===== src/rtl/wordcell_array_ctrl.sv =====
// Round-robin two-port controller for a bank of NAND-latch word cells.
// Every access runs SETUP / STROBE / HOLD so selects never overlap a bus change.
module wordcell_array_ctrl #(
  parameter int DEPTH      = 4,
  parameter int ADDR_W     = 2,
  parameter int WIDTH      = 8,
  parameter int STROBE_CYC = 1
) (
  input  logic              clk,
  input  logic              rst_n,
  input  logic              req_a,
  input  logic              req_b,
  input  logic              we_a,
  input  logic              we_b,
  input  logic [ADDR_W-1:0] addr_a,
  input  logic [ADDR_W-1:0] addr_b,
  input  logic [WIDTH-1:0]  wdata_a,
  input  logic [WIDTH-1:0]  wdata_b,
  output logic              ack_a,
  output logic              ack_b,
  output logic [WIDTH-1:0]  rdata_a,
  output logic [WIDTH-1:0]  rdata_b,
  output logic              err,
  output logic              busy,
  output logic              cell_op,
  output logic [DEPTH-1:0]  cell_sel,
  output logic [WIDTH-1:0]  cell_in,
  input  logic [WIDTH-1:0]  cell_out
);

  // Requester handshake: req plus command stay stable from assertion until the
  // single-cycle ack; the command is latched at grant and only the latch is used.
  typedef enum logic [2:0] {
    S_IDLE,
    S_SETUP,
    S_STROBE,
    S_HOLD,
    S_ACK
  } state_e;

  localparam logic [1:0] CNT_LAST = 2'(STROBE_CYC - 1);

  state_e              state_q, state_d;
  logic [1:0]          cnt_q, cnt_d;
  logic                last_q, last_d;      // 0 = A, 1 = B
  logic                cmd_port_q, cmd_port_d;
  logic                cmd_we_q, cmd_we_d;
  logic [ADDR_W-1:0]   cmd_addr_q, cmd_addr_d;
  logic                cmd_oor_q, cmd_oor_d;
  logic [WIDTH-1:0]    rd_q, rd_d;
  logic                ack_a_q, ack_a_d;
  logic                ack_b_q, ack_b_d;
  logic                err_q, err_d;
  logic                busy_q, busy_d;
  logic                cell_op_q, cell_op_d;
  logic [DEPTH-1:0]    cell_sel_q, cell_sel_d;
  logic [WIDTH-1:0]    cell_in_q, cell_in_d;
  logic [WIDTH-1:0]    rdata_a_q, rdata_a_d;
  logic [WIDTH-1:0]    rdata_b_q, rdata_b_d;

  logic                grant_a, grant_b;
  logic                nxt_we;
  logic [ADDR_W-1:0]   nxt_addr;
  logic [WIDTH-1:0]    nxt_wdata;
  logic                nxt_oor;
  logic [DEPTH-1:0]    sel_vec;

  // On contention the port that was not granted last wins.
  assign grant_a   = req_a && (!req_b || last_q);
  assign grant_b   = req_b && (!req_a || !last_q);
  assign nxt_we    = grant_b ? we_b    : we_a;
  assign nxt_addr  = grant_b ? addr_b  : addr_a;
  assign nxt_wdata = grant_b ? wdata_b : wdata_a;
  assign nxt_oor   = int'({1'b0, nxt_addr}) >= DEPTH;

  always_comb begin
    sel_vec = '0;
    for (int i = 0; i < DEPTH; i++) begin
      sel_vec[i] = !cmd_oor_q && (int'({1'b0, cmd_addr_q}) == i);
    end
  end

  always_comb begin
    state_d    = state_q;
    cnt_d      = cnt_q;
    last_d     = last_q;
    cmd_port_d = cmd_port_q;
    cmd_we_d   = cmd_we_q;
    cmd_addr_d = cmd_addr_q;
    cmd_oor_d  = cmd_oor_q;
    rd_d       = rd_q;
    ack_a_d    = 1'b0;
    ack_b_d    = 1'b0;
    err_d      = 1'b0;
    busy_d     = busy_q;
    cell_op_d  = cell_op_q;
    cell_sel_d = cell_sel_q;
    cell_in_d  = cell_in_q;
    rdata_a_d  = rdata_a_q;
    rdata_b_d  = rdata_b_q;
    case (state_q)
      S_IDLE: begin
        if (grant_a || grant_b) begin
          cmd_port_d = grant_b;
          last_d     = grant_b;
          cmd_we_d   = nxt_we;
          cmd_addr_d = nxt_addr;
          cmd_oor_d  = nxt_oor;
          cell_op_d  = nxt_we;
          cell_in_d  = nxt_we ? nxt_wdata : '0;
          cell_sel_d = '0;
          busy_d     = 1'b1;
          state_d    = S_SETUP;
        end
      end
      S_SETUP: begin
        cell_sel_d = sel_vec;
        cnt_d      = 2'd0;
        state_d    = S_STROBE;
      end
      S_STROBE: begin
        if (cnt_q == CNT_LAST) begin
          cell_sel_d = '0;
          if (!cmd_we_q) begin
            rd_d = cmd_oor_q ? '0 : cell_out;
          end
          state_d = S_HOLD;
        end else begin
          cnt_d = cnt_q + 2'd1;
        end
      end
      S_HOLD: begin
        ack_a_d = !cmd_port_q;
        ack_b_d = cmd_port_q;
        err_d   = cmd_oor_q;
        if (!cmd_we_q) begin
          if (cmd_port_q) rdata_b_d = rd_q;
          else            rdata_a_d = rd_q;
        end
        state_d = S_ACK;
      end
      S_ACK: begin
        busy_d  = 1'b0;
        state_d = S_IDLE;
      end
      default: state_d = S_IDLE;
    endcase
  end

  always_ff @(posedge clk) begin
    if (!rst_n) begin
      state_q    <= S_IDLE;
      cnt_q      <= 2'd0;
      last_q     <= 1'b1;
      cmd_port_q <= 1'b0;
      cmd_we_q   <= 1'b0;
      cmd_addr_q <= '0;
      cmd_oor_q  <= 1'b0;
      rd_q       <= '0;
      ack_a_q    <= 1'b0;
      ack_b_q    <= 1'b0;
      err_q      <= 1'b0;
      busy_q     <= 1'b0;
      cell_op_q  <= 1'b0;
      cell_sel_q <= '0;
      cell_in_q  <= '0;
      rdata_a_q  <= '0;
      rdata_b_q  <= '0;
    end else begin
      state_q    <= state_d;
      cnt_q      <= cnt_d;
      last_q     <= last_d;
      cmd_port_q <= cmd_port_d;
      cmd_we_q   <= cmd_we_d;
      cmd_addr_q <= cmd_addr_d;
      cmd_oor_q  <= cmd_oor_d;
      rd_q       <= rd_d;
      ack_a_q    <= ack_a_d;
      ack_b_q    <= ack_b_d;
      err_q      <= err_d;
      busy_q     <= busy_d;
      cell_op_q  <= cell_op_d;
      cell_sel_q <= cell_sel_d;
      cell_in_q  <= cell_in_d;
      rdata_a_q  <= rdata_a_d;
      rdata_b_q  <= rdata_b_d;
    end
  end

  assign ack_a    = ack_a_q;
  assign ack_b    = ack_b_q;
  assign err      = err_q;
  assign busy     = busy_q;
  assign cell_op  = cell_op_q;
  assign cell_sel = cell_sel_q;
  assign cell_in  = cell_in_q;
  assign rdata_a  = rdata_a_q;
  assign rdata_b  = rdata_b_q;

endmodule


===== config.mk =====
export PLATFORM = ihp-sg13g2
export DESIGN_NAME = wordcell_array_ctrl
export DESIGN_NICKNAME = d
export VERILOG_FILES = /design/src/rtl/wordcell_array_ctrl.sv
export SDC_FILE = /design/constraint.sdc
export NUM_CORES = 1
export LEC_CHECK = 0
export ABC_AREA = 1
export ABC_CLOCK_PERIOD_IN_PS = 2350
export BUFFER_PORTS_ARGS = -buffer_cell sg13g2_buf_2
export CAP_MARGIN = 20
export CORE_MARGIN = 22
export CORE_UTILIZATION = 57
export DETAILED_ROUTE_END_ITERATION = 16
export PLACE_DENSITY_LB_ADDON = 0.25
export RECOVER_POWER = 25
export SLEW_MARGIN = 20
export SYNTH_ARGS = -nofsm -noshare
export SYNTH_HDL_FRONTEND = slang
export SYNTH_SLANG_ARGS = --single-unit

===== constraint.sdc =====
create_clock -name clk -period 2.35 [get_ports clk]
set_input_delay 0.3525 -clock clk [delete_from_list [all_inputs] [get_ports clk]]
set_output_delay 0.3525 -clock clk [all_outputs]
set_load 0.01 [all_outputs]

==> results of run 1 <==
==> registers in the layout, summed over array words and instances (netlist names), 2 cells and up <==
register    cells
rdata_b         8
rd_q            8
cnt_q           2
rdata_a         8
cell_in         8
state_q         3
cell_sel        4
cmd_addr_q      2
==> worst max-delay path, delay by kind of cell (launching register included) <==
| kind | cells | cell delay, ns |
|---|---|---|
| AO/OA/AOI/OAI | 2 | 0.17 |
| buffers and inverters | 3 | 0.38 |
| flip-flops | 1 | 0.23 |
| AND/OR/NAND/NOR | 3 | 0.54 |
==> routing by layer <==
| layer | wire length (µm) | track usage (%) |
|---|---|---|
| Metal5 | 0 | 0 |
| Metal3 | 3450 | 9.99 |
| Metal4 | 192 | 0 |
| Metal2 | 4720 | 19.4 |
==> how the worst max path moves through the flow <==
stage,start,slack [ns],end,cells past startpoint
6_report,state_q[1],0.93,cmd_addr_q[1],8
5_1_grt,state_q[1],0.76,cmd_addr_q[0],8
4_1_cts,state_q[1],0.94,cmd_addr_q[1],8
3_5_place_dp,req_b,0.93,cmd_addr_q[1],8
3_3_place_gp,req_b,1.00,cmd_addr_q[1],8
2_1_floorplan,req_a,1.28,cell_in[0],7
==> cells in the final DEF, fill, tap and decap left out, drive strengths merged <==
| cell type | synthesis | layout |
|---|---|---|
| inv | 23 | 30 |
| tielo | 1 | 1 |
| and2 | 1 | 1 |
| a21oi | 42 | 42 |
| nor2 | 26 | 26 |
| dfrbpq | 49 | 49 |
| nor3 | 9 | 9 |
| nand2 | 50 | 50 |
| nor2b | 6 | 6 |
| tiehi | 1 | 49 |
| buf | 13 | 94 |
| nand3 | 28 | 28 |
| o21ai | 19 | 19 |
| nand2b | 2 | 2 |
==> per-stage QoR <==
step                      hold slack [ns]  std cells  utilization, %  total power [mW]
after floorplan                     0.270        318               -              1.43
after global placement              0.287        390            72.4              1.51
after detailed placement            0.292        390            72.4              1.52
after CTS                           0.286        406            74.7              1.85
after global routing                0.277        406            74.3              1.91
final                               0.301        406            74.3              1.84
==> power by group through the flow <==
stage / clock, mW / sequential [mW] / combinational, mW
after floorplan: 0 / 1.26 / 0.167
after global placement: 0 / 1.26 / 0.247
after detailed placement: 0 / 1.26 / 0.256
after CTS: 0.342 / 1.25 / 0.257
after global routing: 0.368 / 1.25 / 0.294
final: 0.334 / 1.25 / 0.253
==> layout make-up <==
type | count | area, µm²
timing repair buffer | 85 | 706
multi-input combinational | 183 | 1540
fill | 374 | 1830
sequential | 49 | 2400
clock inverter | 7 | 38.1
tie | 50 | 363
inverter | 23 | 132
clock buffer | 9 | 131
==> cell families after synthesis <==
| logic type | count (synthesis) | synth area share, % |
|---|---|---|
| buf+inv | 36 | 6.92 |
| compound gates | 61 | 13.0 |
| simple gates | 122 | 23.2 |
| other cells | 2 | 0.342 |
| flops | 49 | 56.5 |
==> out/results.ini, run 1 <==
[run_status]
run_status = complete, no violations

[pwr]
p_switching_mw = 0.369
internal_power_mw = 1.47
power_switching_share_pct = 20.1
power.density_nw_per_um2 = 346
comb_power_share_pct = 13.8
pwr-share-clk_pct = 18.2
leakage_nw = 131
power.share.sequential_pct = 68.0
maximum_resistive_drop_on_vdd_mv = 2.82

[worst_hold_path]
timing.hold.worst_endpoint = cmd_addr_q[0]
hold-path-cell-count = 3
timing.hold.worst.start = addr_b[0]
timing.hold.worst.class = in2reg

[placed_design]
placement.io_buffers = 65
placed_instance_area_um2 = 5170
preCtsSetupSlack_ns = 0.928
routabilityCongestion = 0.530
hpwlAfterDp_um = 6840

[clock_tree]
clock_buffers_created_by_tritoncts = 9
postCtsSetupBuffers = 0
ctsLongestPathBuffers = 2
worst_skew_pair.late_latency_ns = 0.23
cts_tree = built
cts-htree-levels = 3
cts.root.buffer_cell = sg13g2_buf_4
postCtsResizedCells = 0
path_clk_slew_ns = 0.05
holdBufCountCts = 0
clock_sinks = 49

[global_routing]
gr_util_all_layers_pct = 7.05
grt_pass1_wl_um = 13400
grt_start_max_net_pins = 9
grt_antenna_before_repair = 0
grt_pass1_vias = 2105
grt_remaining_overflow = 0

[synthesis]
synth_top_cells_by_area = sg13g2_dfrbpq_1, sg13g2_a21oi_1, sg13g2_nand2_1, sg13g2_nand3_1, sg13g2_nor2_1
cell_area_after_technology_mapping_um2 = 4250
syn_avg_cell_area_um2 = 15.7
synthDominantCellAreaShare_pct = 56.5
part_of_the_yosys_area_used_for_sequential_elements_pct = 56.5
synthCells = 270
synth-warning-count = 1
synth_top_flop_cell = sg13g2_dfrbpq_1
synth_top_cell_by_area = sg13g2_dfrbpq_1
cell_with_the_most_instances_after_synthesis = sg13g2_nand2_1
yosys.cell_types.count = 21
postSynthRegisterBits = 49
post_synth_most_frequent_cells = sg13g2_nand2_1, sg13g2_dfrbpq_1, sg13g2_a21oi_1

[die]
tapcell.inserted = 0
floorplan.die.height_um = 130
die_area_um2 = 17000
die_w_um = 130
coreArea_um2 = 7150
start_util_pct = 59.5
floorplan.rows = 22
pin_count = 67

[sta]
finClkSkew_ns = 0.00538
tightestPinTransition_ns = 0.308
final.min_clock_period_ns = 1.42
hold_viol = 0
setup_violations = 0
timing.final.max_slew_violations = 0
setup_total_negative_slack_ns = 0
relSlewSlack_pct = 87.7
clock.fmax_mhz = 703
drv_fanout = 0
rsz_0062_raised_after_global_routing = no
setup_slack_ns = 0.927
layout_worst_path_cycle_share_pct = 60.6

[worst_setup_path]
worst_ep_arrival_time_ns = 1.53
worstSetupPathType = reg2reg
critical_path.reg2reg.endpoint = cmd_addr_q[1]
cp_cell_sequence = nor2_1 > nand2_1 > nor2_1 > inv_2 > buf_1 > buf_1 > a21oi_1 > a21oi_1
worstSetupStartpointType = flop
worstPathMaxFanout = 8
setup.worst_path.end_class = flop
worst_ep_required_time_ns = 2.46
cpMaxStageDelayCell = sg13g2_nor2_1
crit_path_max_incr_delay_ns = 0.27
r2r-start = state_q[1]
r2r.worst_path.cells = 8
r2r_setup_slack_ns = 0.93

[cells_and_area]
final_area_um2 = 5310
layout.nets = 435
area_added_between_synthesis_and_finish_pct = 25.0
number_of_diodes = 0
drive_gt1_share_pct = 15.5

[route]
first_iter_violations = 143
drcViolationCount = 0
wl_per_cell_um = 20.6
ant_nets = 0
num_vias = 2039
post_drt_via_cell_ratio = 5.02
dr.pass1.iters = 4
drt-total-wl_um = 8360

[flow_run]
max_cap_violations = 0

Note: power is estimated with default switching activity, not from simulation.
==> inputs of run 2 (changes only) <==
- ABC_AREA: 1 -> 0
- ABC_CLOCK_PERIOD_IN_PS: 2350 -> 1350
- CORE_ASPECT_RATIO: default -> 2
- CORE_UTILIZATION: 57 -> 53
- clock period: 2.35 -> 1.35 ns (I/O delays scaled with it)
==> out/results.ini, run 2 <==
[run_status]
run_status = complete, no violations

[clock_tree]
cts_tree = built
holdBufCountCts = 0  ; unchanged
cts-htree-levels = 3  ; unchanged
path_clk_slew_ns = 0.05  ; about the same
worst_skew_pair.late_latency_ns = 0.24  ; about the same
cts.root.buffer_cell = sg13g2_buf_4
clock_buffers_created_by_tritoncts = 9  ; unchanged
clock_sinks = 49  ; unchanged
postCtsSetupBuffers = 0  ; unchanged
postCtsResizedCells = 0  ; unchanged
ctsLongestPathBuffers = 2  ; unchanged

[route]
num_vias = 1902  ; -6.7%
post_drt_via_cell_ratio = 5.42  ; +7.9%
dr.pass1.iters = 4  ; unchanged
drcViolationCount = 0  ; unchanged
ant_nets = 0  ; unchanged
first_iter_violations = 90  ; -37%
drt-total-wl_um = 8140  ; -2.6%
wl_per_cell_um = 23.2  ; +13%

[flow_run]
max_cap_violations = 0  ; unchanged

[worst_hold_path]
timing.hold.worst_endpoint = cell_in[3]
hold-path-cell-count = 3  ; unchanged
timing.hold.worst.start = wdata_b[3]
timing.hold.worst.class = in2reg

[synthesis]
synthCells = 221  ; -18%
synth_simple_gate_area_share_pct = 17.2  ; -6.0 points
main_combinational_cell_family_by_area_after_synthesis = simple AND/OR/NAND/NOR gates
cell_area_after_technology_mapping_um2 = 4250  ; about the same
synth_top_flop_cell = sg13g2_dfrbpq_1
synth-compound-area-share_pct = 13.2  ; +0.17 points
postSynthRegisterBits = 49  ; unchanged
syn_avg_cell_area_um2 = 19.2  ; +22%
synth-warning-count = 1  ; unchanged
synth_top_cell_by_area = sg13g2_dfrbpq_1
post_synth_most_frequent_cells = sg13g2_dfrbpq_1, sg13g2_a21oi_1, sg13g2_and2_1
yosys.cell_types.count = 34  ; +62%
cell_with_the_most_instances_after_synthesis = sg13g2_dfrbpq_1
yosys.area_share.xor_xnor_pct = 0.342  ; +0.34 points
synth_top_cells_by_area = sg13g2_dfrbpq_1, sg13g2_mux2_1, sg13g2_a21oi_1, sg13g2_and2_1, sg13g2_o21ai_1
part_of_the_yosys_area_used_for_sequential_elements_pct = 56.5  ; about the same
yosys-mux-area-fraction_pct = 6.84  ; +6.8 points
synthDominantCellAreaShare_pct = 56.5  ; about the same

[die]
die_w_um = 107  ; -18%
floorplan.die.height_um = 171  ; +31%
floorplan.rows = 33  ; +50%
coreArea_um2 = 7840  ; +9.8%
die_area_um2 = 18300  ; +7.8%
tapcell.inserted = 0  ; unchanged
pin_count = 67  ; unchanged
start_util_pct = 54.2  ; -5.3 points

[global_routing]
gr_util_all_layers_pct = 6.63  ; -0.42 points
grt_antenna_before_repair = 0  ; unchanged
grt_pass1_wl_um = 12500  ; -6.7%
grt_remaining_overflow = 0  ; unchanged
grt_pass1_vias = 1927  ; -8.5%
grt_start_max_net_pins = 9  ; unchanged

[placed_design]
placement.io_buffers = 65  ; unchanged
routabilityCongestion = 0.521  ; -1.6%
hpwlAfterDp_um = 6690  ; -2.2%
dpl.cell_count = 335  ; -14%

[sta]
setup_total_negative_slack_ns = 0  ; unchanged
timing.final.max_slew_violations = 0  ; unchanged
hold_viol = 0  ; unchanged
finClkSkew_ns = 0.00452  ; -0.000856 ns
rsz_0062_raised_after_global_routing = no
clock.fmax_mhz = 896  ; +28%
tightestPinTransition_ns = 0.333  ; +0.0242 ns
setup_violations = 0  ; unchanged
layout_worst_path_cycle_share_pct = 82.7  ; +22 points
final.min_clock_period_ns = 1.12  ; -0.307 ns
drv_fanout = 0  ; unchanged
relSlewSlack_pct = 86.7  ; -0.96 points

[worst_setup_path]
timing.critical_path.depth = 5  ; -3
r2r.worst_path.cells = 5  ; -3
worstPathMaxFanout = 8  ; unchanged
worstSetupStartpointType = flop
setup.worst_path.end_class = flop
critical_path.reg2reg.endpoint = rd_q[3]
worst_path_dominant_cell_family = simple AND/OR/NAND/NOR gates
cp_cell_sequence = nor2b_1 > nand3_1 > buf_1 > mux2_1 > and2_1
worst_ep_required_time_ns = 1.47  ; -0.99 ns
r2r_setup_slack_ns = 0.23  ; -0.69 ns
cpMaxStageDelayCell = sg13g2_dfrbpq_1
r2r-start = state_q[1]
crit_path_max_incr_delay_ns = 0.26  ; about the same
worstSetupPathType = reg2reg
worst_ep_arrival_time_ns = 1.24  ; -0.29 ns
path_buf_inv = 1  ; -2

[cells_and_area]
drive_gt1_share_pct = 17.4  ; +1.9 points
area_added_between_synthesis_and_finish_pct = 22.9
mostFrequentLayoutCells = sg13g2_dfrbpq_1, sg13g2_tiehi, sg13g2_buf_2
post_layout_nonfiller_instances = 351  ; -14%
footprint_of_the_multi_input_gates_um2 = 1600  ; +3.7%
regArea_um2 = 2400  ; unchanged
fillers = 422  ; +13%
layout.nets = 380  ; -13%
number_of_diodes = 0  ; unchanged

[pwr]
maximum_resistive_drop_on_vdd_mv = 4.66  ; +65%
power.density_nw_per_um2 = 653  ; +89%
totalPowerFinal_mw = 3.41  ; +86%
leakage_nw = 182  ; +39%

-- run 2: metal layers --
| metal | vias to the layer above | GRT usage (%) | routed length, µm |
|---|---|---|---|
| Metal3 | 42 | 8.16 | 2960 |
| Metal5 | - | 0 | 11 |
| Metal1 | 1013 | - | - |
| Metal2 | 839 | 19.6 | 5010 |
| Metal4 | 8 | 0.134 | 155 |
-- run 2: worst max path at each step --
stage,start,end,slack [ns]
global placement,req_a,cell_in[6],0.28
floorplan,state_q[0],cell_in[1],0.41
finish,state_q[1],rd_q[3],0.23
global route,state_q[1],rd_q[6],0.18
detailed placement,state_q[1],rd_q[3],0.26
CTS,state_q[1],rd_q[3],0.24
-- run 2: through the flow --
stage / hold WS [ns] / worst slack, ns / utilization, % / cell area [µm²]
floorplan: 0.273 / 0.407 / - / 4600
global route: 0.169 / 0.182 / 66.5 / 5220
finish: 0.173 / 0.234 / 66.5 / 5220
detailed placement: 0.295 / 0.256 / 64.8 / 5090
global placement: 0.294 / 0.283 / 64.8 / 5090
CTS: 0.161 / 0.240 / 67.0 / 5250
-- run 2: area by class of cell --
class	instances	area share [%]
flip-flops and latches	49	46.0
multi-input cells	151	30.6
repair buffers	80	12.7
tie cells	50	6.95
clock buffers	9	2.50
clock inverters	7	0.730
inverters	5	0.522
-- run 2: kinds of logic (layout without fill, tap and decap cells) --
| logic type | count (synthesis) | in the layout |
|---|---|---|
| buffers and inverters | 19 | 101 |
| other | 2 | 50 |
| AO/OA/AOI/OAI | 56 | 56 |
| AND/OR/NAND/NOR | 78 | 78 |
| XOR/XNOR | 1 | 1 |
| multiplexers | 16 | 16 |
| flip-flops | 49 | 49 |
-- run 2: power breakdown --
| part | switching, mW | internal [mW] | total [mW] |
|---|---|---|---|
| clock network | 0.321 | 0.261 | 0.582 |
| logic | 0.300 | 0.256 | 0.556 |
| registers | 0.0877 | 2.18 | 2.27 |
-- run 2: worst min-delay path, stage by stage --
cell and delay [ns]:
sg13g2_buf_2 0.06, sg13g2_a22oi_1 0.06, sg13g2_a21oi_1 0.06
==> inputs of run 3 (changes only) <==
- ABC_CLOCK_PERIOD_IN_PS: 1350 -> 1000
- CORE_UTILIZATION: 53 -> 48
- clock period: 1.35 -> 1 ns (I/O delays scaled with it)
==> out/results.ini, run 3 (synthesis results as in run 2) <==
[worst_setup_path]
crit_path_max_incr_delay_ns = 0.21  ; -0.05 ns
worstPathMaxFanout = 8  ; unchanged
worst_ep_arrival_time_ns = 1.06  ; -0.18 ns
cp_cell_sequence = buf_8 > nor4_2 > buf_2 > nand2_1 > a21oi_1
r2r.worst_path.cells = 5  ; unchanged
path_buf_inv = 2  ; +1
worst_ep_required_time_ns = 1.10  ; -0.37 ns
worstSetupStartpointType = flop
r2r_setup_slack_ns = 0.04  ; -0.19 ns
cpMaxStageDelayCell = sg13g2_dfrbpq_2
r2r-start = state_q[2]
worstSetupPathType = reg2reg
critical_path.reg2reg.endpoint = rdata_a[0]
worst_path_dominant_cell_family = simple AND/OR/NAND/NOR gates
setup.worst_path.end_class = flop

[cells_and_area]
layout.cells.most_common = sg13g2_buf_2
area_added_between_synthesis_and_finish_pct = 27.9
mostFrequentLayoutCells = sg13g2_buf_2, sg13g2_tiehi, sg13g2_dfrbpq_1
layout.core_utilization_pct = 62.0  ; -4.6 points
number_of_diodes = 0  ; unchanged
drive_gt1_share_pct = 23.0  ; +5.6 points
layout.nets = 394  ; +3.7%

[clock_tree]
cts_tree = built
path_clk_slew_ns = 0.05  ; about the same
clock_sinks = 49  ; unchanged
cts-htree-levels = 3  ; unchanged
worst_skew_pair.late_latency_ns = 0.23  ; about the same
holdBufCountCts = 0  ; unchanged
clock_buffers_created_by_tritoncts = 9  ; unchanged
ctsLongestPathBuffers = 2  ; unchanged
cts.root.buffer_cell = sg13g2_buf_4

[global_routing]
grt_remaining_overflow = 0  ; unchanged
grt_antenna_before_repair = 0  ; unchanged
grt_start_max_net_pins = 9  ; unchanged
grt_pass1_wl_um = 12800  ; +2.5%
grt_pass1_vias = 1914  ; -0.67%
gr_util_all_layers_pct = 6.26  ; -0.37 points

[worst_hold_path]
hold-path-cell-count = 3  ; unchanged
timing.hold.worst.start = wdata_b[7]
timing.hold.worst.class = in2reg
timing.hold.worst_endpoint = cell_in[7]

[die]
die_w_um = 111  ; +3.0%
floorplan.die.height_um = 177  ; +3.8%
die_area_um2 = 19600  ; +6.9%
floorplan.rows = 35  ; +6.1%
start_util_pct = 48.5  ; -5.7 points
pin_count = 67  ; unchanged
tapcell.inserted = 0  ; unchanged
coreArea_um2 = 8760  ; +12%

[sta]
rsz_0062_raised_after_global_routing = yes
timing.final.max_slew_violations = 0  ; unchanged
final.min_clock_period_ns = 0.959  ; -0.157 ns
relSlewSlack_pct = 91.1  ; +4.4 points
layout_worst_path_cycle_share_pct = 95.9  ; +13 points
setup_slack_ns = 0.0410  ; -0.193 ns
hold_viol = 0  ; unchanged
finClkSkew_ns = 0.00410  ; -0.000421 ns
drv_fanout = 0  ; unchanged
tightestPinTransition_ns = 0.223  ; -0.110 ns
setup_total_negative_slack_ns = 0  ; unchanged
setup_violations = 0  ; unchanged
clock.fmax_mhz = 1040  ; +16%

[placed_design]
hpwlAfterDp_um = 6720  ; +0.37%
preCtsSetupSlack_ns = -0.0123  ; -0.268 ns
routabilityCongestion = 0.540  ; +3.6%
placement.io_buffers = 65  ; unchanged

[run_status]
run_status = complete, no violations

[route]
first_iter_violations = 91  ; +1.1%
dr.pass1.iters = 4  ; unchanged
highest_signal_layer = Metal5
ant_nets = 0  ; unchanged
metal3RoutedLength_um = 2900  ; -2.1%
post_drt_via_cell_ratio = 5.12  ; -5.6%
drcViolationCount = 0  ; unchanged
drt-total-wl_um = 8230  ; +1.1%
num_vias = 1867  ; -1.8%
drt-metal2-wl_um = 5210  ; +3.9%
dr_wl_metal4_um = 120  ; -23%
wl_per_cell_um = 22.6  ; -2.8%

[pwr]
maximum_resistive_drop_on_vdd_mv = 7.43  ; +59%
power.density_nw_per_um2 = 870  ; +33%
leakage_nw = 227  ; +25%
totalPowerFinal_mw = 4.72  ; +39%

[flow_run]
max_cap_violations = 0  ; unchanged

[run 3: cell types whose count changed in the layout (fill, tap and decap cells not counted), moves of 2 or more]
cell / change
sg13g2_buf_4: +3
sg13g2_buf_2: +10
sg13g2_dfrbpq_2: +3
sg13g2_buf_8: +3
sg13g2_buf_1: -2
sg13g2_nand2_1: -2
sg13g2_dfrbpq_1: -3
sg13g2_nand2_2: +2
[run 3: layout make-up]
class,instances,area (µm²)
Multi-Input combinational cell,151,1610
Sequential cell,49,2410
Clock buffer,9,131
Timing Repair Buffer,94,853
Inverter,5,27.2
Fill cell,502,3330
Tie cell,50,363
Clock inverter,7,38.1
[run 3: how the worst max path moves through the flow]
stage / to / slack (ns) / depth (start not counted) / startpoint
after floorplan: cell_in[1] / 0.06 / 6 / state_q[0]
after global placement: rdata_a[2] / 0.02 / 5 / state_q[2]
after detailed placement: rdata_a[2] / -0.01 / 5 / state_q[2]
after CTS: rdata_a[2] / 0.003 / 5 / state_q[1]
after global routing: rdata_a[7] / -0.03 / 5 / state_q[2]
final: rdata_a[0] / 0.04 / 5 / state_q[2]
[run 3: report_power, final]
| part | internal, mW | switching (mW) | total [mW] |
|---|---|---|---|
| Clock | 0.352 | 0.423 | 0.775 |
| Sequential | 2.95 | 0.118 | 3.07 |
| Combinational | 0.451 | 0.431 | 0.883 |
| Total | 3.75 | 0.972 | 4.72 |
[run 3: metrics by stage]
stage	instance area, µm²	hold WS, ns	instances
2_1_floorplan	4600	0.259	269
3_5_place_dp	5180	0.289	343
3_3_place_gp	5180	0.289	343
4_1_cts	5360	0.112	360
6_report	5430	0.126	365
5_1_grt	5430	0.108	365
[run 3: tightest hold or removal path, delay by kind of cell]
kind	cells	cell delay, ns
AOI/OAI and AO/OA	2	0.12
buffers and inverters	1	0.06
[run 3: what timing repair did]
item                       in CTS  in global routing
pin swaps                       1                 11
setup buffers                   1                  5
cloned                          0                  0
gates resized for setup         2                 15
setup endpoints to repair       7                 33
[run 3: metal layers]
layer	vias up	global-route usage, %
Metal1	1044	-
Metal3	33	7.45
Metal4	2	0
Metal2	788	19.3
Metal5	-	0
